[src/rtl/uart_tx.sv]
// uart_tx: 8-bit UART transmitter. It sends a start bit, then 8 data bits LSB first,
// then STOP_BITS stop bits.
//
// Ports:
//   clk       system clock, all logic on the rising edge
//   rst_n     asynchronous active-low reset
//   tx_data   byte to send, sampled only on the accept edge
//   tx_valid  send request; accept = tx_valid && tx_ready at a rising edge
//   tx_ready  high only while idle
//   RsTx      registered serial line, idle high
//   tx_busy   inverse of tx_ready
//
// Optional build macro UART_TX_PARITY_EN adds an even-parity bit between the data and stop bits.
module uart_tx #(
  parameter int unsigned CLKS_PER_BIT = 10417,
  parameter int unsigned STOP_BITS    = 1
) (
  input  logic       clk,
  input  logic       rst_n,
  input  logic [7:0] tx_data,
  input  logic       tx_valid,
  output logic       tx_ready,
  output logic       RsTx,
  output logic       tx_busy
);

  localparam int unsigned CntW = $clog2(CLKS_PER_BIT);
  localparam logic [CntW-1:0] CntMax = CntW'(CLKS_PER_BIT - 1);
  localparam logic [2:0] StopLast = 3'(STOP_BITS - 1);

`ifdef UART_TX_PARITY_EN
  typedef enum logic [2:0] {StIdle, StStart, StData, StParity, StStop} state_e;
`else
  typedef enum logic [1:0] {StIdle, StStart, StData, StStop} state_e;
`endif

  state_e          state_q, state_d;
  logic [CntW-1:0] cnt_q, cnt_d;
  logic [2:0]      bit_q, bit_d;
  logic [7:0]      shift_q, shift_d;
  logic            line_q, line_d;
  logic            tick;
`ifdef UART_TX_PARITY_EN
  logic            par_q, par_d;
`endif

  always_ff @(posedge clk or negedge rst_n) begin
    if (!rst_n) begin
      state_q <= StIdle;
      cnt_q   <= '0;
      bit_q   <= '0;
      shift_q <= '0;
      line_q  <= 1'b1;
`ifdef UART_TX_PARITY_EN
      par_q   <= 1'b0;
`endif
    end else begin
      state_q <= state_d;
      cnt_q   <= cnt_d;
      bit_q   <= bit_d;
      shift_q <= shift_d;
      line_q  <= line_d;
`ifdef UART_TX_PARITY_EN
      par_q   <= par_d;
`endif
    end
  end

  // End of the current bit period.
  assign tick = (cnt_q == CntMax);

  always_comb begin
    state_d = state_q;
    cnt_d   = cnt_q;
    bit_d   = bit_q;
    shift_d = shift_q;
    line_d  = line_q;
`ifdef UART_TX_PARITY_EN
    par_d   = par_q;
`endif
    // The baud counter only runs inside a frame and wraps on each bit boundary.
    if (state_q != StIdle) begin
      cnt_d = tick ? '0 : cnt_q + CntW'(1);
    end
    unique case (state_q)
      StIdle: begin
        line_d = 1'b1;
        cnt_d  = '0;
        bit_d  = '0;
        if (tx_valid) begin
          state_d = StStart;
          shift_d = tx_data;
          line_d  = 1'b0;
`ifdef UART_TX_PARITY_EN
          par_d   = ^tx_data;
`endif
        end
      end
      StStart: begin
        if (tick) begin
          state_d = StData;
          bit_d   = '0;
          line_d  = shift_q[0];
        end
      end
      StData: begin
        if (tick) begin
          if (bit_q == 3'd7) begin
            bit_d = '0;
`ifdef UART_TX_PARITY_EN
            state_d = StParity;
            line_d  = par_q;
`else
            state_d = StStop;
            line_d  = 1'b1;
`endif
          end else begin
            // The line always carries shift_q[0]. Load the next bit as the register shifts.
            shift_d = shift_q >> 1;
            line_d  = shift_q[1];
            bit_d   = bit_q + 3'd1;
          end
        end
      end
`ifdef UART_TX_PARITY_EN
      StParity: begin
        if (tick) begin
          state_d = StStop;
          bit_d   = '0;
          line_d  = 1'b1;
        end
      end
`endif
      StStop: begin
        line_d = 1'b1;
        if (tick) begin
          if (bit_q == StopLast) begin
            state_d = StIdle;
            bit_d   = '0;
          end else begin
            bit_d = bit_q + 3'd1;
          end
        end
      end
      default: begin
        state_d = StIdle;
        line_d  = 1'b1;
      end
    endcase
  end

  assign tx_ready = (state_q == StIdle);
  assign tx_busy  = ~tx_ready;
  assign RsTx     = line_q;

endmodule

[config.mk]
export PLATFORM = asap7
export DESIGN_NAME = uart_tx
export DESIGN_NICKNAME = d
export VERILOG_FILES = /design/src/rtl/uart_tx.sv
export SDC_FILE = /design/constraint.sdc
export NUM_CORES = 1
export LEC_CHECK = 0
export ABC_AREA = 0
export BUFFER_PORTS_ARGS = -buffer_cell BUFx2_ASAP7_75t_R
export CORE_MARGIN = 2
export CORE_UTILIZATION = 50
export CORNER = WC
export CTS_CLUSTER_SIZE = 12
export DETAILED_ROUTE_END_ITERATION = 12
export PLACE_DENSITY = 0.7
export SLEW_MARGIN = 15
export SYNTH_ARGS = -nofsm -noshare
export SYNTH_HDL_FRONTEND = slang
export SYNTH_SLANG_ARGS = --single-unit
[constraint.sdc]
# times in ps, capacitances in fF
create_clock -name clk -period 440 [get_ports clk]
set_input_delay 44 -clock clk [delete_from_list [all_inputs] [get_ports clk]]
set_output_delay 44 -clock clk [all_outputs]
set_load 0.5 [all_outputs]
# After elaboration in Yosys (flattened, before gate mapping)
# Cells that the tools add are included.
dict set report classes {
  div 0
  muxes 25
  n_lt_le_gt_ge 0
  eq_ne 12
  n_bitwise 1
  n_reduce_logical 9
  addsub 2
  n_shift 0
  n_mul 0
}
# op count
set ops {}
lappend ops {{two-way mux 14 bit} 3}
lappend ops {{two-way mux 8 bit} 3}
lappend ops {{case mux 8 bit (2 select lines)} 1}
lappend ops {{two-way mux 3 bit} 5}
lappend ops {{adder 14 x 1 -> 14 bit, second input constant} 1}
lappend ops {{equality test 14 bit, second input constant} 1}
lappend ops {{!= test 2 bit, second input constant} 7}
lappend ops {{two-way mux 2 bit} 6}
lappend ops {{case mux 3 bit (4 select lines)} 1}
lappend ops {{case mux 2 bit (4 select lines)} 1}
lappend ops {{AND reduction 6 bit} 1}
lappend ops {{nonzero test 2 bit} 3}
lappend ops {{equality test 2 bit, second input constant} 2}
lappend ops {{two-way mux 1 bit} 4}
lappend ops {{case mux 1 bit (4 select lines)} 1}
lappend ops {{AND reduction 4 bit} 1}
lappend ops {{adder 3 x 1 -> 3 bit, second input constant} 1}
lappend ops {{equality test 3 bit, second input constant} 1}
lappend ops {{logical NOT 3 bit} 1}
lappend ops {{AND reduction 3 bit} 1}
lappend ops {{equality test 2 x 1 -> 1 bit, second input constant} 1}
lappend ops {{logical NOT 2 bit} 1}
lappend ops {{AND reduction 2 bit} 1}
lappend ops {{inverter 1 bit} 1}
dict set report totals {
  out_inout_bits 3
  in_bits 11
  memories 0
  latchBits 0
  mem_bits_ro 0
  ramBits 0
  reg_bits 28
}

# Logic depth before layout (Yosys ltp)
# Gate-level depths: netlist of the first run.
dict set report logic_depth {
  ltp_word 4
  mapped_depth 7
}

# Least setup slack after synthesis of the first run
# OpenSTA, ideal clock, no wires.
dict set report synth_timing {
  path_kind {reg2reg}
  from {reg cnt_q[0]}
  to {reg cnt_q[13]}
  setup_time_ps 33.8
  n_path_buf 0
  period_less_slack_ps 415.2
  t_arrival_ps 381.3
  path_stages_with_launch 6
  setup_slack_ps 24.8
  cell_sequence {DFFASRHQNx1 -> OR4x2 -> OR4x1 -> OR3x1 -> XNOR2x1 -> AND2x2}
}
dict set report synth_via {
  elab_chain_len 4
}
# item line_no
set synth_lines {}
lappend synth_lines {{start, declared} 38} ;# logic [CntW-1:0] cnt_q, cnt_d;
lappend synth_lines {{start signal, assigned} 59} ;# cnt_q <= cnt_d;
lappend synth_lines {{adder 14 x 1 -> 14 bit or equality test 14 bit (tied branches)} {83, 70}}
lappend synth_lines {{two-way mux 14 bit (*)} 83} ;# cnt_d = tick ? '0 : cnt_q + CntW'(1);
lappend synth_lines {{two-way mux 14 bit (*)} 82} ;# if (state_q != StIdle) begin
lappend synth_lines {{two-way mux 14 bit (*)} 85} ;# unique case (state_q)
lappend synth_lines {{via cnt_d[13]} 38}
# The timed path passes the listed nets; every way through them passes the cells marked *. The select of a mux whose other input is x is not followed.
# A chain may end at the register's enable or synchronous reset.

# Worst setup path after layout of the first run
dict set report layout_timing {
  from {reg cnt_q[3]}
  to {reg cnt_q[10]}
}
# Same word-level chain as after synthesis.

==> results by group, run 1 <==
Outcome
  – Outcome: finished clean

Setup path
  – Reg-to-reg slack, setup: 13 ps
  – Crit end category: register
  – CP Data Required Time: 493 ps
  – Startpoint types: register
  – Setup CP Type: reg2reg
  – Crit path DAT: 480 ps
  – Crit-path max FO: 6

Die
  – Ports: 14
  – Die Y: 10.7 um
  – Core ar.: 43.0 um^2
  – FP Rows: 24
  – Die width: 10.7 um
  – DIE AREA: 115 um^2
  – Initial Utilization: 52.6%

Synthesis
  – Most instantiated cells after synthesis: DFFASRHQNx1 (28), NAND2x1 (16), OR3x1 (16)
  – Async SR Flop Fraction: 100%
  – Cell Area, Synth: 22.7 um^2
  – Yosys top cell by area: DFFASRHQNx1
  – Top_reg_cell synth: DFFASRHQNx1
  – Sequential share of the synthesized area: 46.8%
  – Top cells by area, synth: DFFASRHQNx1 (47%), OAI21x1 (6.7%), NAND2x1 (6.2%), OR3x1 (6.2%), AND3x1 (4.2%)
  – Syn Area/Cell: 0.152 um^2
  – Cell with the most instances after synthesis: DFFASRHQNx1
  – Top-area cell type share of the netlist area: 46.8%
  – Synth cell types: 32
  – Ys Warns: 1
  – Synthesized flop and latch total: 28
  – Gate Count Post-Synth: 149

Timing
  – Setup TNS: 0 ps
  – Minimum clock period: 427 ps
  – Fin worst setup slack: 13.1 ps
  – Count of final max-slew check failures: 0
  – Maximum clock rate: 2340 MHz
  – Worst Skew: 9.05 ps
  – Fin crit share: 97.0%
  – Max-slew headroom: 39.8%
  – Actual slew at the worst max-slew pin: 193 ps
  – Final hold violations: 0
  – RSZ-0062 raised after global routing: yes
  – # setup viols final: 0

Placed design
  – Inst Count DP: 244
  – IO Port Bufs: 13
  – Post-place setup slack: 22.9 ps
  – Routability cong.: 0.527
  – Detailed Place HPWL: 291 um

Routing
  – Total number of vias: 1553
  – Antenna-violating nets left: 0
  – Iter 0 DRT Violations: 22
  – Wire length on M2: 146 um
  – M4 wire length: 26 um
  – DR vias/cell: 6.11
  – First drt pass iteration count: 2
  – Wirelength per Cell: 1.53 um
  – Drc violations: 0
  – Uppermost layer routed: M5
  – WL final: 388 um
  – M3 routed WL: 208 um

Pwr
  – Tot Pwr: 0.0740 mW
  – Lkg Pwr: 311 nW
  – Pwr per Cell Area: 2690 nW/um^2
  – Worst IR Drop VDD: 0.856 mV

Job
  – Max-Cap Viols: 0

Global route
  – Largest net degree at the start of global routing: 29
  – Global-route wire length before repair: 648 um
  – Tot GR Track Use: 4.27%
  – Vias in the first global route: 1452
  – Grt ovf: 0

CTS
  – Clock buffer depth: 2
  – CTS root buffer: BUFx2
  – Clock Latency Late Sink: 77 ps
  – Clk sinks: 28
  – TritonCTS buffer count: 3
  – H-tree lvl count: 1
  – TritonCTS clock tree: done
  – Worst-path clk slew: 71 ps

Layout
  – Antenna diode instance count: 0
  – Share of cells above drive strength 1: 32.0%
  – Non-Filler Instances: 254
  – Layout Area Growth over Synthesis: 21.6%
  – Post-layout util: 64.0%
  – Nets: 218

Hold path
  – Worst min path class: in2reg
cell families (layout without fill, tap and decap cells):
family,after synthesis,after routing,synth area share (%)
xor gates and xnor gates,7,7,5.02
buffers and inverters,17,47,4.70
DFF,28,28,46.8
other,1,28,0.193
AOI/OAI and AO/OA,33,33,16.1
and+or+nand+nor,63,63,27.2
sequential cells by signal, indices dropped and copies added (netlist names):
register,count
cnt_q,14
RsTx,1
bit_q,3
shift_q,8
state_q,2
per-layer routing:
layer	vias to the layer above	track usage, %
M1	596	-
M2	880	9.36
M3	70	8.95
M4	7	1.14
M5	0	1.25
M6	0	0
M7	-	0
per-stage QoR:
step,hold WS [ps],area [um^2]
after CTS,7.02,27.2
final,9.95,27.5
after floorplan,1.16,23.8
after global placement,86.3,26.6
after global routing,8.00,27.5
after detailed placement,86.3,26.6
worst paths after layout:
path | end | cells past startpoint | startpoint
max in group asynchronous | RsTx | 2 | rst_n
setup / recovery | cnt_q[10] | 6 | cnt_q[3]
hold / removal | shift_q[0] | 4 | tx_data[0]
min in group asynchronous | shift_q[3] | 2 | rst_n
hold reg to reg | shift_q[4] | 2 | shift_q[4]
setup reg to reg | cnt_q[10] | 6 | cnt_q[3]
layout by cell type, fill, tap and decap left out, types with 4 or more instances in the layout:
cell / n
TIEHIx1: 28
OAI21x1: 13
AND3x1: 11
BUFx2: 34
AND2x2: 5
INVx1: 8
AO21x1: 5
DFFASRHQNx1: 28
NAND2x1: 16
AOI21x1: 4
OR3x1: 16
OA21x2: 8
what timing repair did:
item	4_1_cts	5_1_grt
endpoints found under the hold margin	28	0
setup buffers	0	3
hold buffers	3	0
gates resized for setup	0	2
setup endpoints to repair	0	1
critical path, cell delays in order (launching register included):
cell         delay [ps]
DFFASRHQNx1         108
BUFx3                36
OR4x2                79
OR3x1                66
OR3x1                57
NAND2x1              19
AND3x1               39
layout make-up:
type                            count  area, um^2
Fill cell                         239        15.5
Multi-Input combinational cell    103        11.0
Sequential cell                    28        10.6
Timing Repair Buffer               33        2.43
Tap cell                           48        1.40
Tie cell                           28        1.22
Inverter                           10       0.481
Clock buffer                        4       0.394
report_power, final:
part	switching, mW	internal (mW)
combinational	0.00351	0.00216
sequential	0	0.0398
clock	0.0168	0.0115
No activity file was read; power rests on OpenSTA's default activity.
==> run 2: changes to the inputs <==
--- a/config.mk
+++ b/config.mk
@@ -8,11 +8,10 @@
 export ABC_AREA = 0
 export BUFFER_PORTS_ARGS = -buffer_cell BUFx2_ASAP7_75t_R
 export CORE_MARGIN = 2
-export CORE_UTILIZATION = 50
+export CORE_UTILIZATION = 40
 export CORNER = WC
 export CTS_CLUSTER_SIZE = 12
 export DETAILED_ROUTE_END_ITERATION = 12
-export PLACE_DENSITY = 0.7
 export SLEW_MARGIN = 15
 export SYNTH_ARGS = -nofsm -noshare
 export SYNTH_HDL_FRONTEND = slang
==> run 2 against run 1 <==
- worst hold slack got worse by 3.3 ps
- via count fell by 2.9%
- largest power group unchanged
- worst setup slack improved by 1.5 ps
- highest routed layer unchanged
- flip-flop and latch count unchanged
- sequential share of layout area unchanged
- non-clock buffer count decreased by 2
- fmax increased by 0.36%
- critical path depth is the same
- die area rose by 15%
==> results by group, run 2 (same netlist as run 1, synthesis figures left out) <==
Die
  – Die width: 11.5 um (was 10.7 um)
  – FP Rows: 27 (was 24)
  – Die Y: 11.5 um (was 10.7 um)
  – DIE AREA: 133 um^2 (was 115 um^2)
  – Core ar.: 54.3 um^2 (was 43.0 um^2)
  – Initial Utilization: 41.7% (was 52.6%)
  – Ports: 14 (unchanged)

Placed design
  – Routability cong.: 0.559 (was 0.527)
  – IO Port Bufs: 13 (unchanged)
  – Detailed Place HPWL: 300 um (was 291 um)
  – Placed instance area: 26.8 um^2 (was 26.6 um^2)

Routing
  – Total number of vias: 1508 (was 1553)
  – WL final: 395 um (was 388 um)
  – Iter 0 DRT Violations: 27 (was 22)
  – First drt pass iteration count: 3 (was 2)
  – DR vias/cell: 5.84 (was 6.11)
  – Drc violations: 0 (unchanged)
  – Wirelength per Cell: 1.53 um (about the same)
  – Antenna-violating nets left: 0 (unchanged)

CTS
  – TritonCTS clock tree: done (unchanged)
  – Clock Latency Late Sink: 77 ps (about the same)
  – TritonCTS buffer count: 3 (unchanged)
  – Clock buffer depth: 2 (unchanged)
  – CTS root buffer: BUFx2 (unchanged)
  – H-tree lvl count: 1 (unchanged)
  – Worst-path clk slew: 72 ps (was 71 ps)
  – Clk sinks: 28 (unchanged)

Timing
  – RSZ-0062 raised after global routing: no (was yes)
  – Final hold violations: 0 (unchanged)
  – Fin crit share: 96.7% (was 97.0%)
  – Worst Skew: 8.06 ps (was 9.05 ps)
  – # setup viols final: 0 (unchanged)
  – Count of final max-slew check failures: 0 (unchanged)
  – Minimum clock period: 425 ps (was 427 ps)
  – Actual slew at the worst max-slew pin: 194 ps (was 193 ps)
  – Setup TNS: 0 ps (unchanged)
  – Max-slew headroom: 39.3% (was 39.8%)
  – Maximum clock rate: 2350 MHz (was 2340 MHz)

Pwr
  – Tot Pwr: 0.0745 mW (was 0.0740 mW)
  – Switching power: 0.0208 mW (was 0.0203 mW)
  – Clock power frac: 38.7% (was 38.2%)
  – Switching share of power: 27.9% (was 27.4%)
  – Int Power: 0.0535 mW (was 0.0534 mW)
  – Worst IR Drop VDD: 1.21 mV (was 0.856 mV)
  – Pwr per Cell Area: 2710 nW/um^2 (was 2690 nW/um^2)
  – Lkg Pwr: 307 nW (was 311 nW)
  – Seq pwr share: 53.4% (was 53.8%)
  – Logic pwr share: 7.9% (was 8.0%)

Layout
  – Layout Area Growth over Synthesis: 21.6% (unchanged)
  – Biggest regs: cnt_q (14), shift_q (8), bit_q (3) (unchanged)
  – Antenna diode instance count: 0 (unchanged)
  – Most common cell after layout, fill and taps aside: BUFx2 (unchanged)
  – Fin area: 27.5 um^2 (unchanged)
  – Most frequent cells in the layout: BUFx2 (34), DFFASRHQNx1 (28), TIEHIx1 (28) (unchanged)
  – Nets: 216 (was 218)
  – Max reg flops: 14 (unchanged)
  – Largest register by flop count: cnt_q (unchanged)
  – Fill cells: 300 (was 239)
  – Share of cells above drive strength 1: 31.4% (was 32.0%)
  – Post-layout util: 50.7% (was 64.0%)

Setup path
  – Crit path buf inv count: 2 (was 1)
  – Slowest-stage cell, CP: DFFASRHQNx1 (unchanged)
  – Startpoint types: register (unchanged)
  – Crit end category: register (unchanged)
  – Setup CP Type: reg2reg (unchanged)
  – Crit path DAT: 505 ps (was 480 ps)
  – Crit path largest cell delay: 122 ps (was 108 ps)
  – CP Data Required Time: 520 ps (was 493 ps)
  – Top Family by Delay on Critical Path: simple AND/OR/NAND/NOR gates (unchanged)
  – CP Depth: 6 (unchanged)
  – Crit-path cells: INVx1 -> AND5x2 -> AND3x4 -> NOR2x2 -> AO32x1 -> BUFx2 (was BUFx3 -> OR4x2 -> OR3x1 -> OR3x1 -> NAND2x1 -> AND3x1)
  – Crit-path max FO: 8 (was 6)
  – R2R depth: 6 (unchanged)

Global route
  – Tot GR Track Use: 3.71% (was 4.27%)
  – Vias in the first global route: 1429 (was 1452)
  – Largest net degree at the start of global routing: 29 (unchanged)
  – Global-route wire length before repair: 662 um (was 648 um)
  – Grt ovf: 0 (unchanged)

Job
  – Max-Cap Viols: 0 (unchanged)

Hold path
  – Worst min path class: in2async (was in2reg)

Outcome
  – Outcome: finished clean (unchanged)
==> run 2: cell count changes in the layout (fill, tap and decap cells not counted), sizes merged <==
cell,change
BUF,-2
==> run 2: what timing repair did <==
item,in CTS,in global routing
hold buffers,3,0
resized for setup,0,1
setup buffers,0,1
setup endpoints to repair,0,2
hold endpoints to repair,28,0
==> run 2: stage by stage <==
step | setup WS [ps] | std cells | hold slack, ps
2_1_floorplan | 24.8 | 176 | 1.16
3_3_place_gp | 28.0 | 250 | 86.6
3_5_place_dp | 23.0 | 250 | 86.9
4_1_cts | 8.63 | 257 | 6.37
5_1_grt | 3.43 | 258 | 3.20
6_report | 14.6 | 258 | 6.66
==> run 2: routing by layer <==
layer | share of wire, % | routed length, um | vias up | track usage (%)
M1 | - | - | 592 | -
M2 | 42 | 165 | 857 | 8.16
M3 | 49 | 195 | 50 | 7.67
M4 | 5.8 | 23 | 9 | 0.980
M5 | 2.5 | 10 | 0 | 1.13
M6 | 0 | 0 | 0 | 0
M7 | 0 | 0 | - | 0
==> run 2: layout make-up <==
class	count	area [um^2]	share of cell area [%]
clock buffer	4	0.394	1.43
multi-input combinational	103	11.0	39.9
timing repair buffer	31	2.26	8.21
sequential	28	10.6	38.5
inverter	10	0.481	1.75
tap	54	1.57	5.72
tie	28	1.22	4.45
==> run 2: final timing paths <==
check | start | endpoint | slack (ps)
setup / recovery | cnt_q[11] | shift_q[7] | 15
hold / removal | rst_n | state_q[0] | 7
setup reg to reg | cnt_q[11] | shift_q[7] | 15
hold reg to reg | shift_q[2] | shift_q[2] | 97
max in group asynchronous | rst_n | RsTx | 342
min in group clk | tx_data[3] | shift_q[3] | 9
==> run 2: worst register-to-register path: cells and delay by family (launching register included) <==
family / cells / stage delay [ps]
buf+inv: 2 / 66
compound gates: 1 / 62
simple gates: 3 / 178
flops: 1 / 122
==> run 2: power groups by stage <==
stage          Combinational [mW]  Clock, mW  Sequential (mW)
4_1_cts                   0.00583     0.0295           0.0398
3_5_place_dp              0.00558          0           0.0412
2_1_floorplan             0.00303          0           0.0412
6_report                  0.00586     0.0288           0.0398
3_3_place_gp              0.00557          0           0.0412
5_1_grt                   0.00621     0.0312           0.0398
==> run 3: changes to the inputs <==
--- a/config.mk
+++ b/config.mk
@@ -10,7 +10,7 @@
 export CORE_MARGIN = 2
 export CORE_UTILIZATION = 40
 export CORNER = WC
-export CTS_CLUSTER_SIZE = 12
+export CTS_CLUSTER_SIZE = 20
 export DETAILED_ROUTE_END_ITERATION = 12
 export SLEW_MARGIN = 15
 export SYNTH_ARGS = -nofsm -noshare
==> constraint.sdc (replaced) <==
# times in ps, capacitances in fF
create_clock -name clk -period 413 [get_ports clk]
set_input_delay 41.3 -clock clk [delete_from_list [all_inputs] [get_ports clk]]
set_output_delay 41.3 -clock clk [all_outputs]
set_load 0.5 [all_outputs]
==> run 3 against run 2 <==
- global-route usage grew 0.067 points
- sequential share of layout area shrank 0.72 points
- core utilization grew 0.97 points
- flip-flop and latch count is the same
- fmax grew 4.7%
- largest power group unchanged
- worst setup slack lost 8.1 ps
- largest cell class unchanged
- clock-buffer cell count shrank 1
==> results by group, run 3 (same netlist as run 1, synthesis figures left out) <==
CTS
  – CTS root buffer: BUFx2 (unchanged)
  – Post_cts resized: 0 (unchanged)
  – TritonCTS clock tree: done (unchanged)
  – Clock Latency Late Sink: 77 ps (about the same)
  – TritonCTS buffer count: 3 (unchanged)
  – Clock buffer depth: 2 (unchanged)
  – H-tree lvl count: 1 (unchanged)
  – Worst-path clk slew: 70 ps (was 72 ps)
  – Clk sinks: 28 (unchanged)

Timing
  – # setup viols final: 0 (unchanged)
  – Final hold violations: 0 (unchanged)
  – Worst Skew: 8.38 ps (was 8.06 ps)
  – Fin crit share: 98.4% (was 96.7%)
  – Actual slew at the worst max-slew pin: 194 ps (about the same)
  – Max-slew headroom: 39.4% (was 39.3%)
  – Maximum clock rate: 2460 MHz (was 2350 MHz)
  – Fin worst setup slack: 6.55 ps (was 14.6 ps)
  – RSZ-0062 raised after global routing: yes (was no)
  – Minimum clock period: 406 ps (was 425 ps)
  – Final hold slack: 7.74 ps (was 6.66 ps)
  – Count of final max-slew check failures: 0 (unchanged)

Global route
  – Tot GR Track Use: 3.78% (was 3.71%)
  – Grt ovf: 0 (unchanged)
  – Largest net degree at the start of global routing: 29 (unchanged)
  – Vias in the first global route: 1521 (was 1429)
  – Global-route wire length before repair: 686 um (was 662 um)

Hold path
  – Hold_sp: tx_data[4]
  – Worst min path class: in2reg (was in2async)

Layout
  – Max reg flops: 14 (unchanged)
  – Largest register by flop count: cnt_q (unchanged)
  – Share of cells above drive strength 1: 33.8% (was 31.4%)
  – Fill cells: 313 (was 300)
  – Layout Area Growth over Synthesis: 23.9% (was 21.6%)
  – Most frequent cells in the layout: BUFx2 (42), DFFASRHQNx1 (28), TIEHIx1 (28) (was BUFx2 (34), DFFASRHQNx1 (28), TIEHIx1 (28))
  – Non-Filler Instances: 267 (was 258)
  – Nets: 226 (was 216)
  – Antenna diode instance count: 0 (unchanged)
  – Multi-input gate area: 10.9 um^2 (was 11.0 um^2)
  – Reg area: 10.6 um^2 (unchanged)
  – Most common cell after layout, fill and taps aside: BUFx2 (unchanged)
  – Biggest regs: cnt_q (14), shift_q (8), bit_q (3) (unchanged)

Routing
  – Total number of vias: 1565 (was 1508)
  – WL final: 406 um (was 395 um)
  – Wire length on M2: 163 um (was 165 um)
  – Drc violations: 0 (unchanged)
  – First drt pass iteration count: 4 (was 3)
  – Iter 0 DRT Violations: 47 (was 27)
  – M3 routed WL: 206 um (was 195 um)
  – Wirelength per Cell: 1.52 um (was 1.53 um)
  – DR vias/cell: 5.86 (was 5.84)
  – M4 wire length: 26 um (was 23 um)
  – Antenna-violating nets left: 0 (unchanged)

Die
  – DIE AREA: 133 um^2 (unchanged)
  – Ports: 14 (unchanged)
  – Initial Utilization: 41.7% (unchanged)
  – Die width: 11.5 um (unchanged)
  – Core ar.: 54.3 um^2 (unchanged)
  – FP Rows: 27 (unchanged)
  – Die Y: 11.5 um (unchanged)

Pwr
  – Pwr per Cell Area: 2610 nW/um^2 (was 2710 nW/um^2)
  – Worst IR Drop VDD: 1.02 mV (was 1.21 mV)
  – Tot Pwr: 0.0732 mW (was 0.0745 mW)
  – Lkg Pwr: 317 nW (was 307 nW)

Setup path
  – Startpoint types: register (unchanged)
  – Reg2Reg Launch Point: cnt_q[3] (was cnt_q[11])
  – CP Data Required Time: 467 ps (was 520 ps)
  – Crit path largest cell delay: 120 ps (was 122 ps)
  – Slowest-stage cell, CP: DFFASRHQNx1 (unchanged)
  – Crit path DAT: 461 ps (was 505 ps)
  – Crit end category: register (unchanged)
  – Crit-path max FO: 6 (was 8)
  – Worst Setup SP: cnt_q[3] (was cnt_q[11])
  – Setup CP Type: reg2reg (unchanged)
  – Crit-path cells: OR4x2 -> OR4x1 -> OR3x1 -> XNOR2x1 -> AND2x2 (was INVx1 -> AND5x2 -> AND3x4 -> NOR2x2 -> AO32x1 -> BUFx2)

Placed design
  – Detailed Place HPWL: 301 um (was 300 um)
  – Post-place setup slack: 9.37 ps (was 23.0 ps)
  – IO Port Bufs: 13 (unchanged)
  – Routability cong.: 0.565 (was 0.559)
  – Inst Count DP: 255 (was 250)

Job
  – Max-Cap Viols: 0 (unchanged)

Outcome
  – Outcome: finished clean (unchanged)
run 3: path summary, 6_finish.rpt:
check	end	slack, ps	cells past startpoint
min reg2reg	shift_q[2]	96	2
max in group asynchronous	RsTx	314	2
min in group asynchronous	state_q[0]	8	2
min	shift_q[4]	8	4
max reg2reg	cnt_q[13]	7	5
max	cnt_q[13]	7	5
run 3: routing by layer:
layer | global-route usage [%] | share of wire [%]
M5 | 0.976 | 2.5
M2 | 8.34 | 40
M6 | 0 | 0
M7 | 0 | 0
M4 | 1.10 | 6.4
M3 | 7.83 | 51
run 3: report_power, final:
part | switching, mW | leakage (nW) | internal, mW | total, mW
Combinational | 0.00379 | 248 | 0.00258 | 0.00662
Sequential | 0 | 66.0 | 0.0424 | 0.0424
Clock | 0.0182 | 2.83 | 0.00593 | 0.0241
run 3: what timing repair did:
item | CTS | global route
setup buffers | 1 | 4
cloned | 0 | 0
pin swaps | 0 | 1
endpoints found under the setup margin | 2 | 5
hold endpoints to repair | 28 | 2
hold buffers | 3 | 2
run 3: per-stage QoR:
stage | TNS, ps | cell area (um^2) | utilization (%)
2_1_floorplan | -2.15 | 23.8 | -
3_3_place_gp | 0 | 27.2 | 50.0
3_5_place_dp | 0 | 27.2 | 50.0
4_1_cts | 0 | 27.7 | 51.0
5_1_grt | -2.25 | 28.1 | 51.7
6_report | 0 | 28.1 | 51.7
run 3: layout make-up:
class | count | area share, %
Tap cell | 54 | 5.61
Sequential cell | 28 | 37.8
Multi-Input combinational cell | 103 | 39.0
Timing Repair Buffer | 41 | 10.8
Inverter | 10 | 1.71
Clock buffer | 3 | 0.779
Tie cell | 28 | 4.36
run 3: worst max-delay path, delay by kind of cell, from the launching register on:
kind | cells | cell delay (ps)
xor gates and xnor gates | 1 | 21
DFF | 1 | 120
and+or+nand+nor | 4 | 244
